File: config.mk
export PLATFORM = asap7
export DESIGN_NAME = automorph_unit_flat
export DESIGN_NICKNAME = d
export VERILOG_FILES = /design/src/rtl/automorph_if.sv /design/src/rtl/automorph_unit.sv /design/src/flat_wrapper.sv
export SDC_FILE = /design/constraint.sdc
export NUM_CORES = 2
export LEC_CHECK = 0
export BUFFER_PORTS_ARGS = -buffer_cell BUFx2_ASAP7_75t_R
export CORE_MARGIN = 1
export CORE_UTILIZATION = 45
export CORNER = BC
export CTS_BUF_LIST = BUFx16f_ASAP7_75t_R
export DETAILED_ROUTE_END_ITERATION = 8
export HOLD_SLACK_MARGIN = 6.0
export PLACE_DENSITY = 0.74
export SYNTH_ARGS = -nofsm -noshare
export SYNTH_HDL_FRONTEND = slang
export SYNTH_SLANG_ARGS = --single-unit
File: constraint.sdc
# times in ps, capacitances in fF
create_clock -name clk -period 920 [get_ports clk]
set_input_delay 184 -clock clk [delete_from_list [all_inputs] [get_ports clk]]
set_output_delay 184 -clock clk [all_outputs]
set_load 10 [all_outputs]
File: src/rtl/automorph_if.sv
// FIFO-side bus of automorph_unit: input line read port and lane-banked output write port.
interface automorph_if #(
  parameter int unsigned BIT_WIDTH  = 54,
  parameter int unsigned LINE_SIZE  = 4,
  parameter int unsigned ADDR_WIDTH = 9
);
  logic                            in_empty;
  logic [ADDR_WIDTH-1:0]           in_addr;
  logic [BIT_WIDTH*LINE_SIZE-1:0]  in_data;
  logic                            in_rd_finish;
  logic                            out_full;
  logic [LINE_SIZE-1:0]            out_wen;
  logic [ADDR_WIDTH*LINE_SIZE-1:0] out_addr;
  logic [BIT_WIDTH*LINE_SIZE-1:0]  out_data;
  logic                            out_wr_finish;

  modport master (
    input  in_empty, in_data, out_full,
    output in_addr, in_rd_finish, out_wen, out_addr, out_data, out_wr_finish
  );

  modport slave (
    output in_empty, in_data, out_full,
    input  in_addr, in_rd_finish, out_wen, out_addr, out_data, out_wr_finish
  );
endinterface

File: src/rtl/automorph_unit.sv
// automorph_unit: applies X -> X^k (k odd, runtime) to NUM_POLY RLWE polynomials per start.
// Optional macro AUTOMORPH_IDX_CHECK_EN: reject even k with an err pulse instead of processing it.
module automorph_unit #(
  parameter int unsigned BIT_WIDTH  = 54,
  parameter int unsigned LINE_SIZE  = 4,
  parameter int unsigned LOG2_N_MAX = 11,
  parameter int unsigned NUM_POLY   = 2,
  parameter int unsigned ADDR_WIDTH = LOG2_N_MAX - $clog2(LINE_SIZE)
) (
  input  logic                  clk,
  input  logic                  rstn,
  input  logic                  start,
  input  logic [BIT_WIDTH-1:0]  q,
  input  logic [4:0]            log2_len,
  input  logic [LOG2_N_MAX:0]   auto_idx,
  output logic                  busy,
  output logic                  done,
  output logic                  err,
  automorph_if.master           fifo
);
  localparam int unsigned LL  = $clog2(LINE_SIZE);
  localparam int unsigned IW  = LOG2_N_MAX + 1;
  localparam int unsigned PCW = $clog2(NUM_POLY + 1);

  typedef enum logic [2:0] {IDLE, WAIT, READ, DRAIN, FIN} state_t;

  state_t          state;
  logic [IW-1:0]   k_r;
  logic [4:0]      len_r;
  logic [PCW-1:0]  poly_cnt;
  logic            drain_cnt;
  logic [IW-1:0]   acc;
  logic            s1_vld;
  logic            s1_last;
  logic [IW-1:0]   s1_acc;
  logic            idx_ok;

  logic [IW-1:0]         n_bit;
  logic [IW-1:0]         n_m1;
  logic [IW-1:0]         mask2n;
  logic [IW-1:0]         step;
  logic [ADDR_WIDTH-1:0] last_line;

  logic [IW-1:0]         lane_off  [LINE_SIZE];
  logic [BIT_WIDTH-1:0]  src_val   [LINE_SIZE];
  logic [IW-1:0]         src_pos   [LINE_SIZE];
  logic [BIT_WIDTH-1:0]  lane_data [LINE_SIZE];
  logic [ADDR_WIDTH-1:0] lane_addr [LINE_SIZE];

`ifdef AUTOMORPH_IDX_CHECK_EN
  assign idx_ok = auto_idx[0];
`else
  assign idx_ok = 1'b1;
`endif

  // Length-derived constants; all index arithmetic is mod 2N via mask2n.
  always_comb begin
    n_bit     = IW'(1) << len_r;
    n_m1      = n_bit - IW'(1);
    mask2n    = {n_m1[IW-2:0], 1'b1};
    step      = (k_r << LL) & mask2n;
    last_line = ADDR_WIDTH'((n_bit >> LL) - IW'(1));
  end

  // Per-lane source exponent, negation and destination for the line in stage 1.
  always_comb begin
    for (int unsigned i = 0; i < LINE_SIZE; i++) begin
      logic [IW-1:0]        d;
      logic [BIT_WIDTH-1:0] c;
      lane_off[i] = IW'(IW'(i) * k_r);
      d           = (s1_acc + lane_off[i]) & mask2n;
      c           = fifo.in_data[i*BIT_WIDTH +: BIT_WIDTH];
      src_pos[i]  = d & n_m1;
      src_val[i]  = ((d & n_bit) != '0 && c != '0) ? q - c : c;
    end
  end

  // Route each source lane to its destination lane (distinct for odd k).
  always_comb begin
    for (int unsigned o = 0; o < LINE_SIZE; o++) begin
      lane_data[o] = '0;
      lane_addr[o] = '0;
      for (int unsigned i = 0; i < LINE_SIZE; i++) begin
        if (src_pos[i][LL-1:0] == LL'(o)) begin
          lane_data[o] = src_val[i];
          lane_addr[o] = ADDR_WIDTH'(src_pos[i] >> LL);
        end
      end
    end
  end

  // Control FSM: start acceptance, line address sequencing, per-polynomial bookkeeping.
  always_ff @(posedge clk or negedge rstn) begin
    if (!rstn) begin
      state              <= IDLE;
      busy               <= 1'b0;
      done               <= 1'b0;
      err                <= 1'b0;
      k_r                <= '0;
      len_r              <= '0;
      poly_cnt           <= '0;
      drain_cnt          <= 1'b0;
      acc                <= '0;
      fifo.in_addr       <= '0;
      fifo.out_wr_finish <= 1'b0;
    end else begin
      done               <= 1'b0;
      err                <= 1'b0;
      fifo.out_wr_finish <= 1'b0;
      unique case (state)
        IDLE: begin
          if (start && idx_ok) begin
            state    <= WAIT;
            busy     <= 1'b1;
            k_r      <= auto_idx;
            len_r    <= log2_len;
            poly_cnt <= '0;
          end else if (start) begin
            err <= 1'b1;
          end
        end
        WAIT: begin
          if (!fifo.in_empty && !fifo.out_full) begin
            state        <= READ;
            fifo.in_addr <= '0;
            acc          <= '0;
          end
        end
        READ: begin
          acc <= (acc + step) & mask2n;
          if (fifo.in_addr == last_line) begin
            state     <= DRAIN;
            drain_cnt <= 1'b0;
          end else begin
            fifo.in_addr <= fifo.in_addr + ADDR_WIDTH'(1);
          end
        end
        DRAIN: begin
          drain_cnt <= 1'b1;
          if (drain_cnt) begin
            state              <= FIN;
            fifo.out_wr_finish <= 1'b1;
          end
        end
        FIN: begin
          if (poly_cnt == PCW'(NUM_POLY - 1)) begin
            state    <= IDLE;
            busy     <= 1'b0;
            done     <= 1'b1;
            poly_cnt <= '0;
          end else begin
            state    <= WAIT;
            poly_cnt <= poly_cnt + PCW'(1);
          end
        end
        default: state <= IDLE;
      endcase
    end
  end

  // Data pipeline: stage 1 tracks the line whose data returns now, stage 2 registers the writes.
  always_ff @(posedge clk or negedge rstn) begin
    if (!rstn) begin
      s1_vld            <= 1'b0;
      s1_last           <= 1'b0;
      s1_acc            <= '0;
      fifo.out_wen      <= '0;
      fifo.out_addr     <= '0;
      fifo.out_data     <= '0;
      fifo.in_rd_finish <= 1'b0;
    end else begin
      s1_vld            <= (state == READ);
      s1_last           <= (state == READ) && (fifo.in_addr == last_line);
      s1_acc            <= acc;
      fifo.out_wen      <= {LINE_SIZE{s1_vld}};
      fifo.in_rd_finish <= s1_vld && s1_last;
      for (int unsigned o = 0; o < LINE_SIZE; o++) begin
        fifo.out_data[o*BIT_WIDTH +: BIT_WIDTH]   <= s1_vld ? lane_data[o] : '0;
        fifo.out_addr[o*ADDR_WIDTH +: ADDR_WIDTH] <= s1_vld ? lane_addr[o] : '0;
      end
    end
  end
endmodule

File: src/flat_wrapper.sv
// flat-port wrapper written by rule: the top's interface ports become plain ports
module automorph_unit_flat 
#(
  parameter int unsigned BIT_WIDTH  = 54,
  parameter int unsigned LINE_SIZE  = 4,
  parameter int unsigned LOG2_N_MAX = 11,
  parameter int unsigned NUM_POLY   = 2,
  parameter int unsigned ADDR_WIDTH = LOG2_N_MAX - $clog2(LINE_SIZE)
)
  (clk, rstn, start, q, log2_len, auto_idx, busy, done, err, fifo_in_empty, fifo_in_data, fifo_out_full, fifo_in_addr, fifo_in_rd_finish, fifo_out_wen, fifo_out_addr, fifo_out_data, fifo_out_wr_finish);
  automorph_if #(.BIT_WIDTH(BIT_WIDTH), .LINE_SIZE(LINE_SIZE), .ADDR_WIDTH(ADDR_WIDTH)) fifo_i ();
  input  logic clk;
  input  logic rstn;
  input  logic start;
  input  logic [BIT_WIDTH-1:0] q;
  input  logic [4:0] log2_len;
  input  logic [LOG2_N_MAX:0] auto_idx;
  output logic busy;
  output logic done;
  output logic err;
  input wire logic [$bits(fifo_i.in_empty)-1:0] fifo_in_empty;
  input wire logic [$bits(fifo_i.in_data)-1:0] fifo_in_data;
  input wire logic [$bits(fifo_i.out_full)-1:0] fifo_out_full;
  output wire logic [$bits(fifo_i.in_addr)-1:0] fifo_in_addr;
  output wire logic [$bits(fifo_i.in_rd_finish)-1:0] fifo_in_rd_finish;
  output wire logic [$bits(fifo_i.out_wen)-1:0] fifo_out_wen;
  output wire logic [$bits(fifo_i.out_addr)-1:0] fifo_out_addr;
  output wire logic [$bits(fifo_i.out_data)-1:0] fifo_out_data;
  output wire logic [$bits(fifo_i.out_wr_finish)-1:0] fifo_out_wr_finish;
  assign fifo_i.in_empty = fifo_in_empty;
  assign fifo_i.in_data = fifo_in_data;
  assign fifo_i.out_full = fifo_out_full;
  assign fifo_in_addr = fifo_i.in_addr;
  assign fifo_in_rd_finish = fifo_i.in_rd_finish;
  assign fifo_out_wen = fifo_i.out_wen;
  assign fifo_out_addr = fifo_i.out_addr;
  assign fifo_out_data = fifo_i.out_data;
  assign fifo_out_wr_finish = fifo_i.out_wr_finish;
  automorph_unit #(.BIT_WIDTH(BIT_WIDTH), .LINE_SIZE(LINE_SIZE), .LOG2_N_MAX(LOG2_N_MAX), .NUM_POLY(NUM_POLY), .ADDR_WIDTH(ADDR_WIDTH)) u_core (.clk(clk), .rstn(rstn), .start(start), .q(q), .log2_len(log2_len), .auto_idx(auto_idx), .busy(busy), .done(done), .err(err), .fifo(fifo_i));
endmodule
# Word-level counts from Yosys, hierarchy flattened
# Cells that the tools add are included.
# word_totals
ram_bits	0
romBits	0
output_inout_bits	270
in_bits	292
latchBits	0
n_memories	0
wordCells	168
register_bits	315
# op_classes
reduce_logical	32
n_eq_ne	24
muxes	67
bitwise_logic	14
div_mod_pow	0
n_mul	1
addsub	12
n_lt_le_gt_ge	0
shifts	1
# op_table
op	count
$mux 54	24
$reduce_bool 54->1	4
$sub 54x54->54	4
$mux 9	22
$and 12x12->12	10
$add 12x12->12	4
$reduce_bool 12->1	4
$and 11x11->11	4
$pmux 12 s2	1
$pmux 9 s2	1
$eq 2x2->1 const B	8
$pmux 3 s5	1
$mul 2x12->12 const A	1
$mux 12	1
$mux 3	4
$shl 1x5->12 const A	1
$sub 11x1->11 const B	1
$eq 2x1->1 const B	5
$add 9x1->9 const B	1
$eq 9x9->1	1
$sub 9x1->9 const B	1
$logic_not 2->1	4
$mux 1	8
$ne 2x1->1 const B	4
other kinds (15)	32

# Depth between registers and ports, before layout
# depth
depth_word	12
ltp_mapped	19
depth_no_buf	17

# Least setup slack after synthesis
# OpenSTA, ideal clock, no wires.
# synth_path
path_type	input -> register
from	input port q[1]
to	register, netlist name u_core.fifo.out_data[152]
t_required_ps	905.1
setup_slack_ps	381.9
n_path_buf	0
setup_time_ps	14.9
path_stages	14
arrival_ps	523.1
cell_sequence	INVx1 FAx1 MAJx2 OA211x2 OR5x1 AO211x2 AO21x1 AO221x1 AO21x1 XNOR2x2 AND2x2 XNOR2x1 AO221x1 AO32x1
# synth_between
elab_chain_len	7
elab_cells_between_ends	13
cone_classes	add/sub (4); mux (9)
# synth_rtl
item	line	rtl
start, declared	flat_wrapper.sv:15	input logic [BIT_WIDTH-1:0] q;
$sub 54x54->54	automorph_unit.sv:74	src_val[i] = ((d & n_bit) != '0 && c != '0) ? q - c : c;
$mux 54	automorph_unit.sv:74	
$mux 54 (3 in a row)	automorph_unit.sv:84	if (src_pos[i][LL-1:0] == LL'(o)) begin
$mux 54 *	automorph_unit.sv:84	
$mux 54 *	automorph_unit.sv:178	fifo.out_data[o*BIT_WIDTH +: BIT_WIDTH] <= s1_vld ? lane_data[o] : '0;
# Every way passes the cells marked *; elsewhere a longest branch is shown, timed or not.
# A chain may end at the register's enable or synchronous reset.

# Worst setup path in the final report
# layout_path
from	register u_core.k_r[4]
to	register, netlist name u_core.fifo.out_data[42]
# layout_between
elab_chain_len	10
elab_cells_between_ends	23
cone_classes	add/sub (3); mul (1); mux (7); bitwise (6); reduce/logical (6)
# layout_rtl
item	line	rtl
start, declared	automorph_unit.sv:28	logic [IW-1:0] k_r;
start signal, assigned	automorph_unit.sv:115	k_r <= auto_idx;
branches (longest 8 deep; another with $mul 2x12->12)	--	
$mux 54 *	automorph_unit.sv:84	
$mux 54 *	automorph_unit.sv:178	
# Mark *: on every way between the ends.

==> results.rst <==
.. list-table::
   :header-rows: 1

   * - Metric
     - Value
   * - Result of the run
     - complete, but fails checks
   * - Failing checks
     - max-slew violations
   * - M4 Wirelength
     - 5030 um
   * - Die area
     - 0.00152 sq mm
   * - Final-layout fill cell count
     - 7,367
   * - Post-CTS resize count
     - 0
   * - Post-route cell area
     - about 670 sq um
   * - Biggest area contributors in the synthesized netlist
     - DFFASRHQNx1_ASAP7_75t_R, XNOR2x2_ASAP7_75t_R, AND2x2_ASAP7_75t_R
   * - Final setup violation count
     - 0
   * - Layout-stage area growth over the synthesis result
     - 8.30%
   * - Total via count in the routed design
     - between 50,000 and 60,000
   * - Iteration count of the initial detailed-routing pass
     - 6
   * - Share of post-route cells with drive strength above 1
     - 0.429
   * - # H-tree levels
     - 1
   * - Number of buffers added for setup after CTS
     - 0
   * - Number of nets with antenna violations after routing
     - 0
   * - Peak fanout along the critical path
     - 26
   * - Max-slew violation count
     - 43
   * - Required time of the critical path
     - 966 ps
   * - Cell at the root of the clock tree
     - BUFx16f_ASAP7_75t_R
   * - Maximum number of pins on one net before global-route repair
     - 114
   * - Initial standard-cell utilization of the core
     - 0.454
   * - Max stage delay cell, worst path
     - FAx1_ASAP7_75t_R
   * - Iteration-0 DRC count of the detailed router
     - 1,686
   * - Area of the mapped netlist
     - 615 sq um
   * - Worst reg-to-reg path cell count
     - 14
   * - Count of boundary I/O pins
     - 562
   * - Overall Global Routing Usage
     - 0.179
   * - Rel. slew slack
     - -0.107
   * - Skew-Pair Late Insertion Delay
     - around 65 ps
   * - Total length of routed M3 wires
     - around 10,000 um
   * - Tightest Pin Transition
     - 354 ps
   * - Kind of start point of the critical path
     - flop
   * - Sequential fraction of the synthesis area
     - 0.193
   * - Most instantiated library cell after synthesis
     - INVx1_ASAP7_75t_R
   * - Share of the synthesized area in the top cell type
     - 0.193
   * - Hold-fix buffer count after cts
     - 0
   * - Mean routed wirelength per cell
     - 3.95 um
   * - Data arrival time of the critical path
     - 680 ps
   * - Cts bufs inserted
     - 19
   * - Routed wire length
     - ~24,000 um
   * - Max Clock Freq
     - 1580 MHz
   * - Number of rows created at floorplan
     - about 140
   * - Async set-reset flop share out of synthesis
     - 1.00
   * - Hold violation count in the final report
     - 0
   * - Post-layout min period
     - ~630 ps
   * - Overall die height
     - 39.0 um
   * - Nets@finish
     - 6,038
   * - Total number of yosys warnings
     - 1
   * - Die Wd
     - 39.0 um
   * - Worst-path cell chain
     - INVx1, FAx1, OA211x2, AO21x1, OR4x1, AO31x2, OA211x2, XNOR2x2, AO211x2, AND2x2, AND2x2, XNOR2x2, OA21x2, AND3x1
   * - DP Cell Count
     - ~6,000
   * - Antenna diode count
     - 0
   * - Residual DRC count
     - 0
   * - Minimum setup slack after placement
     - 307 ps
   * - Dominant cell type by area after synthesis
     - DFFASRHQNx1_ASAP7_75t_R
   * - Dominant register cell in the synthesized netlist
     - DFFASRHQNx1_ASAP7_75t_R
   * - Wire length of the first global-routing pass
     - 32,300 um
   * - Capturing element type of the critical path
     - flop
   * - Final HPWL from detailed placement
     - ~20,000 um
   * - CP max stage delay
     - 99 ps
   * - Number of clock sinks seen by CTS
     - 313
   * - TritonCTS clock tree
     - done
   * - Sum of negative setup slack
     - 0 ps
   * - Number of cells on the worst hold path
     - 1
   * - Buffers from clock root to sink, at most
     - 3
   * - WL M2
     - 6890 um
   * - Number of max-capacitance violations reported
     - 0
   * - Area of combinational cells with multiple inputs
     - roughly 440 sq um
   * - Via count normalized by instance count
     - ~9.2
   * - Kind of critical path
     - flop to flop
   * - Port bufs
     - 560
   * - DP Area
     - 658 sq um
   * - Portion of the clock cycle consumed by the worst path in the final layout
     - 0.690
   * - Worst supply voltage drop on vdd
     - 4.80 mV
   * - Area taken by flip-flops and latches
     - 119 sq um
   * - Worst min path class
     - flop to flop
   * - Syn Area/Cell
     - around 0.12 sq um
   * - Post-layout total power
     - 5.69 mW
   * - Most numerous cell types in the synthesized netlist
     - INVx1_ASAP7_75t_R, AND2x2_ASAP7_75t_R, XNOR2x2_ASAP7_75t_R, AO21x1_ASAP7_75t_R, DFFASRHQNx1_ASAP7_75t_R
   * - Final estimated routing congestion in global placement
     - between 0.7 and 0.8
   * - Synth Register Bits
     - 313
   * - Setup repair after global routing missed its margin
     - false
   * - Filler-free cell count of the finished design
     - a little over 6,000
   * - Number of distinct standard cells referenced by the synthesized netlist
     - 52
   * - Post-Route Skew
     - roughly 11 ps
   * - Sum of overflow across all layers after global routing
     - 0
   * - Clock-pin slew on the worst setup and hold paths
     - 14 ps
   * - Leakage power total
     - 418 nW
   * - Fin worst setup slack
     - roughly 290 ps
   * - Total power per unit cell area
     - 8540 mW/mm^2
   * - Cell count after synthesis
     - between 5,000 and 6,000
   * - Vias in the first global route
     - 46,100
   * - Core footprint
     - ~0.0014 sq mm
## report_power, final
| group | internal, mW | switching, mW |
|---|---|---|
| Combinational | 1.82 | 2.68 |
| Clock | 0.198 | 0.210 |
| Sequential | 0.605 | 0.163 |
| Total | 2.63 | 3.06 |
## path summary, 6_finish.rpt
path	startpoint	end	slack [ps]
worst max-delay path	u_core.k_r[4]	u_core.fifo.out_data[42]	285
worst min-delay path	u_core.acc[11]	u_core.s1_acc[11]	34
worst max register to register	u_core.k_r[4]	u_core.fifo.out_data[42]	285
worst min register to register	u_core.acc[11]	u_core.s1_acc[11]	34
max in group asynchronous	rstn	u_core.fifo.out_data[195]	525
min in group asynchronous	rstn	u_core.len_r[0]	126
## cells by family (layout without fill, tap and decap cells)
family / count (synthesis) / after routing / share of synthesized area
AND/OR/NAND/NOR: 1636 / 1636 / 0.242
AO/OA/AOI/OAI: 1367 / 1367 / 0.265
buffers and inverters: 949 / 1246 / 0.0830
XOR/XNOR: 644 / 644 / 0.168
flip-flops: 313 / 313 / 0.193
adder cells (fa/ha/maj): 216 / 216 / 0.0485
other: 2 / 315 / 0.000142
## layout by cell type, fill, tap and decap left out, types with 21 or more instances in the layout
cell | Yosys | layout
OAI22x1_ASAP7_75t_R | 23 | 23
AO31x2_ASAP7_75t_R | 31 | 31
OR2x2_ASAP7_75t_R | 65 | 65
OAI21x1_ASAP7_75t_R | 66 | 66
AO221x1_ASAP7_75t_R | 152 | 152
OR5x1_ASAP7_75t_R | 27 | 27
OR4x1_ASAP7_75t_R | 67 | 67
AO22x1_ASAP7_75t_R | 44 | 44
OR3x1_ASAP7_75t_R | 106 | 106
TIEHIx1_ASAP7_75t_R | 1 | 313
AND2x2_ASAP7_75t_R | 614 | 614
OA211x2_ASAP7_75t_R | 93 | 93
NOR2x1_ASAP7_75t_R | 158 | 158
OA21x2_ASAP7_75t_R | 155 | 155
AO32x1_ASAP7_75t_R | 213 | 213
DFFASRHQNx1_ASAP7_75t_R | 313 | 313
XOR2x2_ASAP7_75t_R | 46 | 46
AND4x1_ASAP7_75t_R | 55 | 55
INVx1_ASAP7_75t_R | 638 | 637
NAND3x1_ASAP7_75t_R | 21 | 21
AOI21x1_ASAP7_75t_R | 79 | 79
XNOR2x2_ASAP7_75t_R | 588 | 588
MAJx2_ASAP7_75t_R | 196 | 196
AO21x1_ASAP7_75t_R | 406 | 406
AND3x1_ASAP7_75t_R | 211 | 211
NAND2x1_ASAP7_75t_R | 284 | 283
AOI211x1_ASAP7_75t_R | 23 | 23
BUFx2_ASAP7_75t_R | 286 | 559
## state kept, by name (all words and copies together) (netlist names), 2 cells and up
register	cells
u_core.fifo.in_addr	9
u_core.k_r	12
u_core.fifo.out_addr	36
u_core.state	3
u_core.len_r	5
u_core.acc	11
u_core.fifo.out_data	216
u_core.s1_acc	11
u_core.poly_cnt	2
## area by class of cell
type,instances,share of cell area
Multi-Input combinational cell,3863,0.668
Sequential cell,313,0.178
Timing Repair Buffer,572,0.0635
Inverter,642,0.0424
Tie cell,315,0.0207
Tap cell,341,0.0149
Clock buffer,19,0.00916
Clock inverter,13,0.00263
## per-stage QoR
stage	utilization	hold slack, ps
after floorplan	-	32.2
after global placement	0.486	33.8
after detailed placement	0.486	33.5
after CTS	0.491	34.1
after global routing	0.491	34.0
final	0.491	33.5
## critical path: cells and delay by family, from the launching register on
family | cells | cell delay (ps)
simple gates | 4 | 149
xor+xnor | 2 | 45
fa+ha+maj | 1 | 99
compound gates | 6 | 175
buf+inv | 1 | 40
flops | 1 | 70
## metal layers
layer,up-vias,track usage,part of all wire
M1,18600,-,-
M2,29800,0.373,0.29
M3,6580,0.331,0.43
M4,881,0.112,0.21
M5,40,0.0689,0.066
M6,6,0.00468,0.0035
M7,-,0.00102,0.00062
Note: power is estimated with default switching activity, not from simulation.
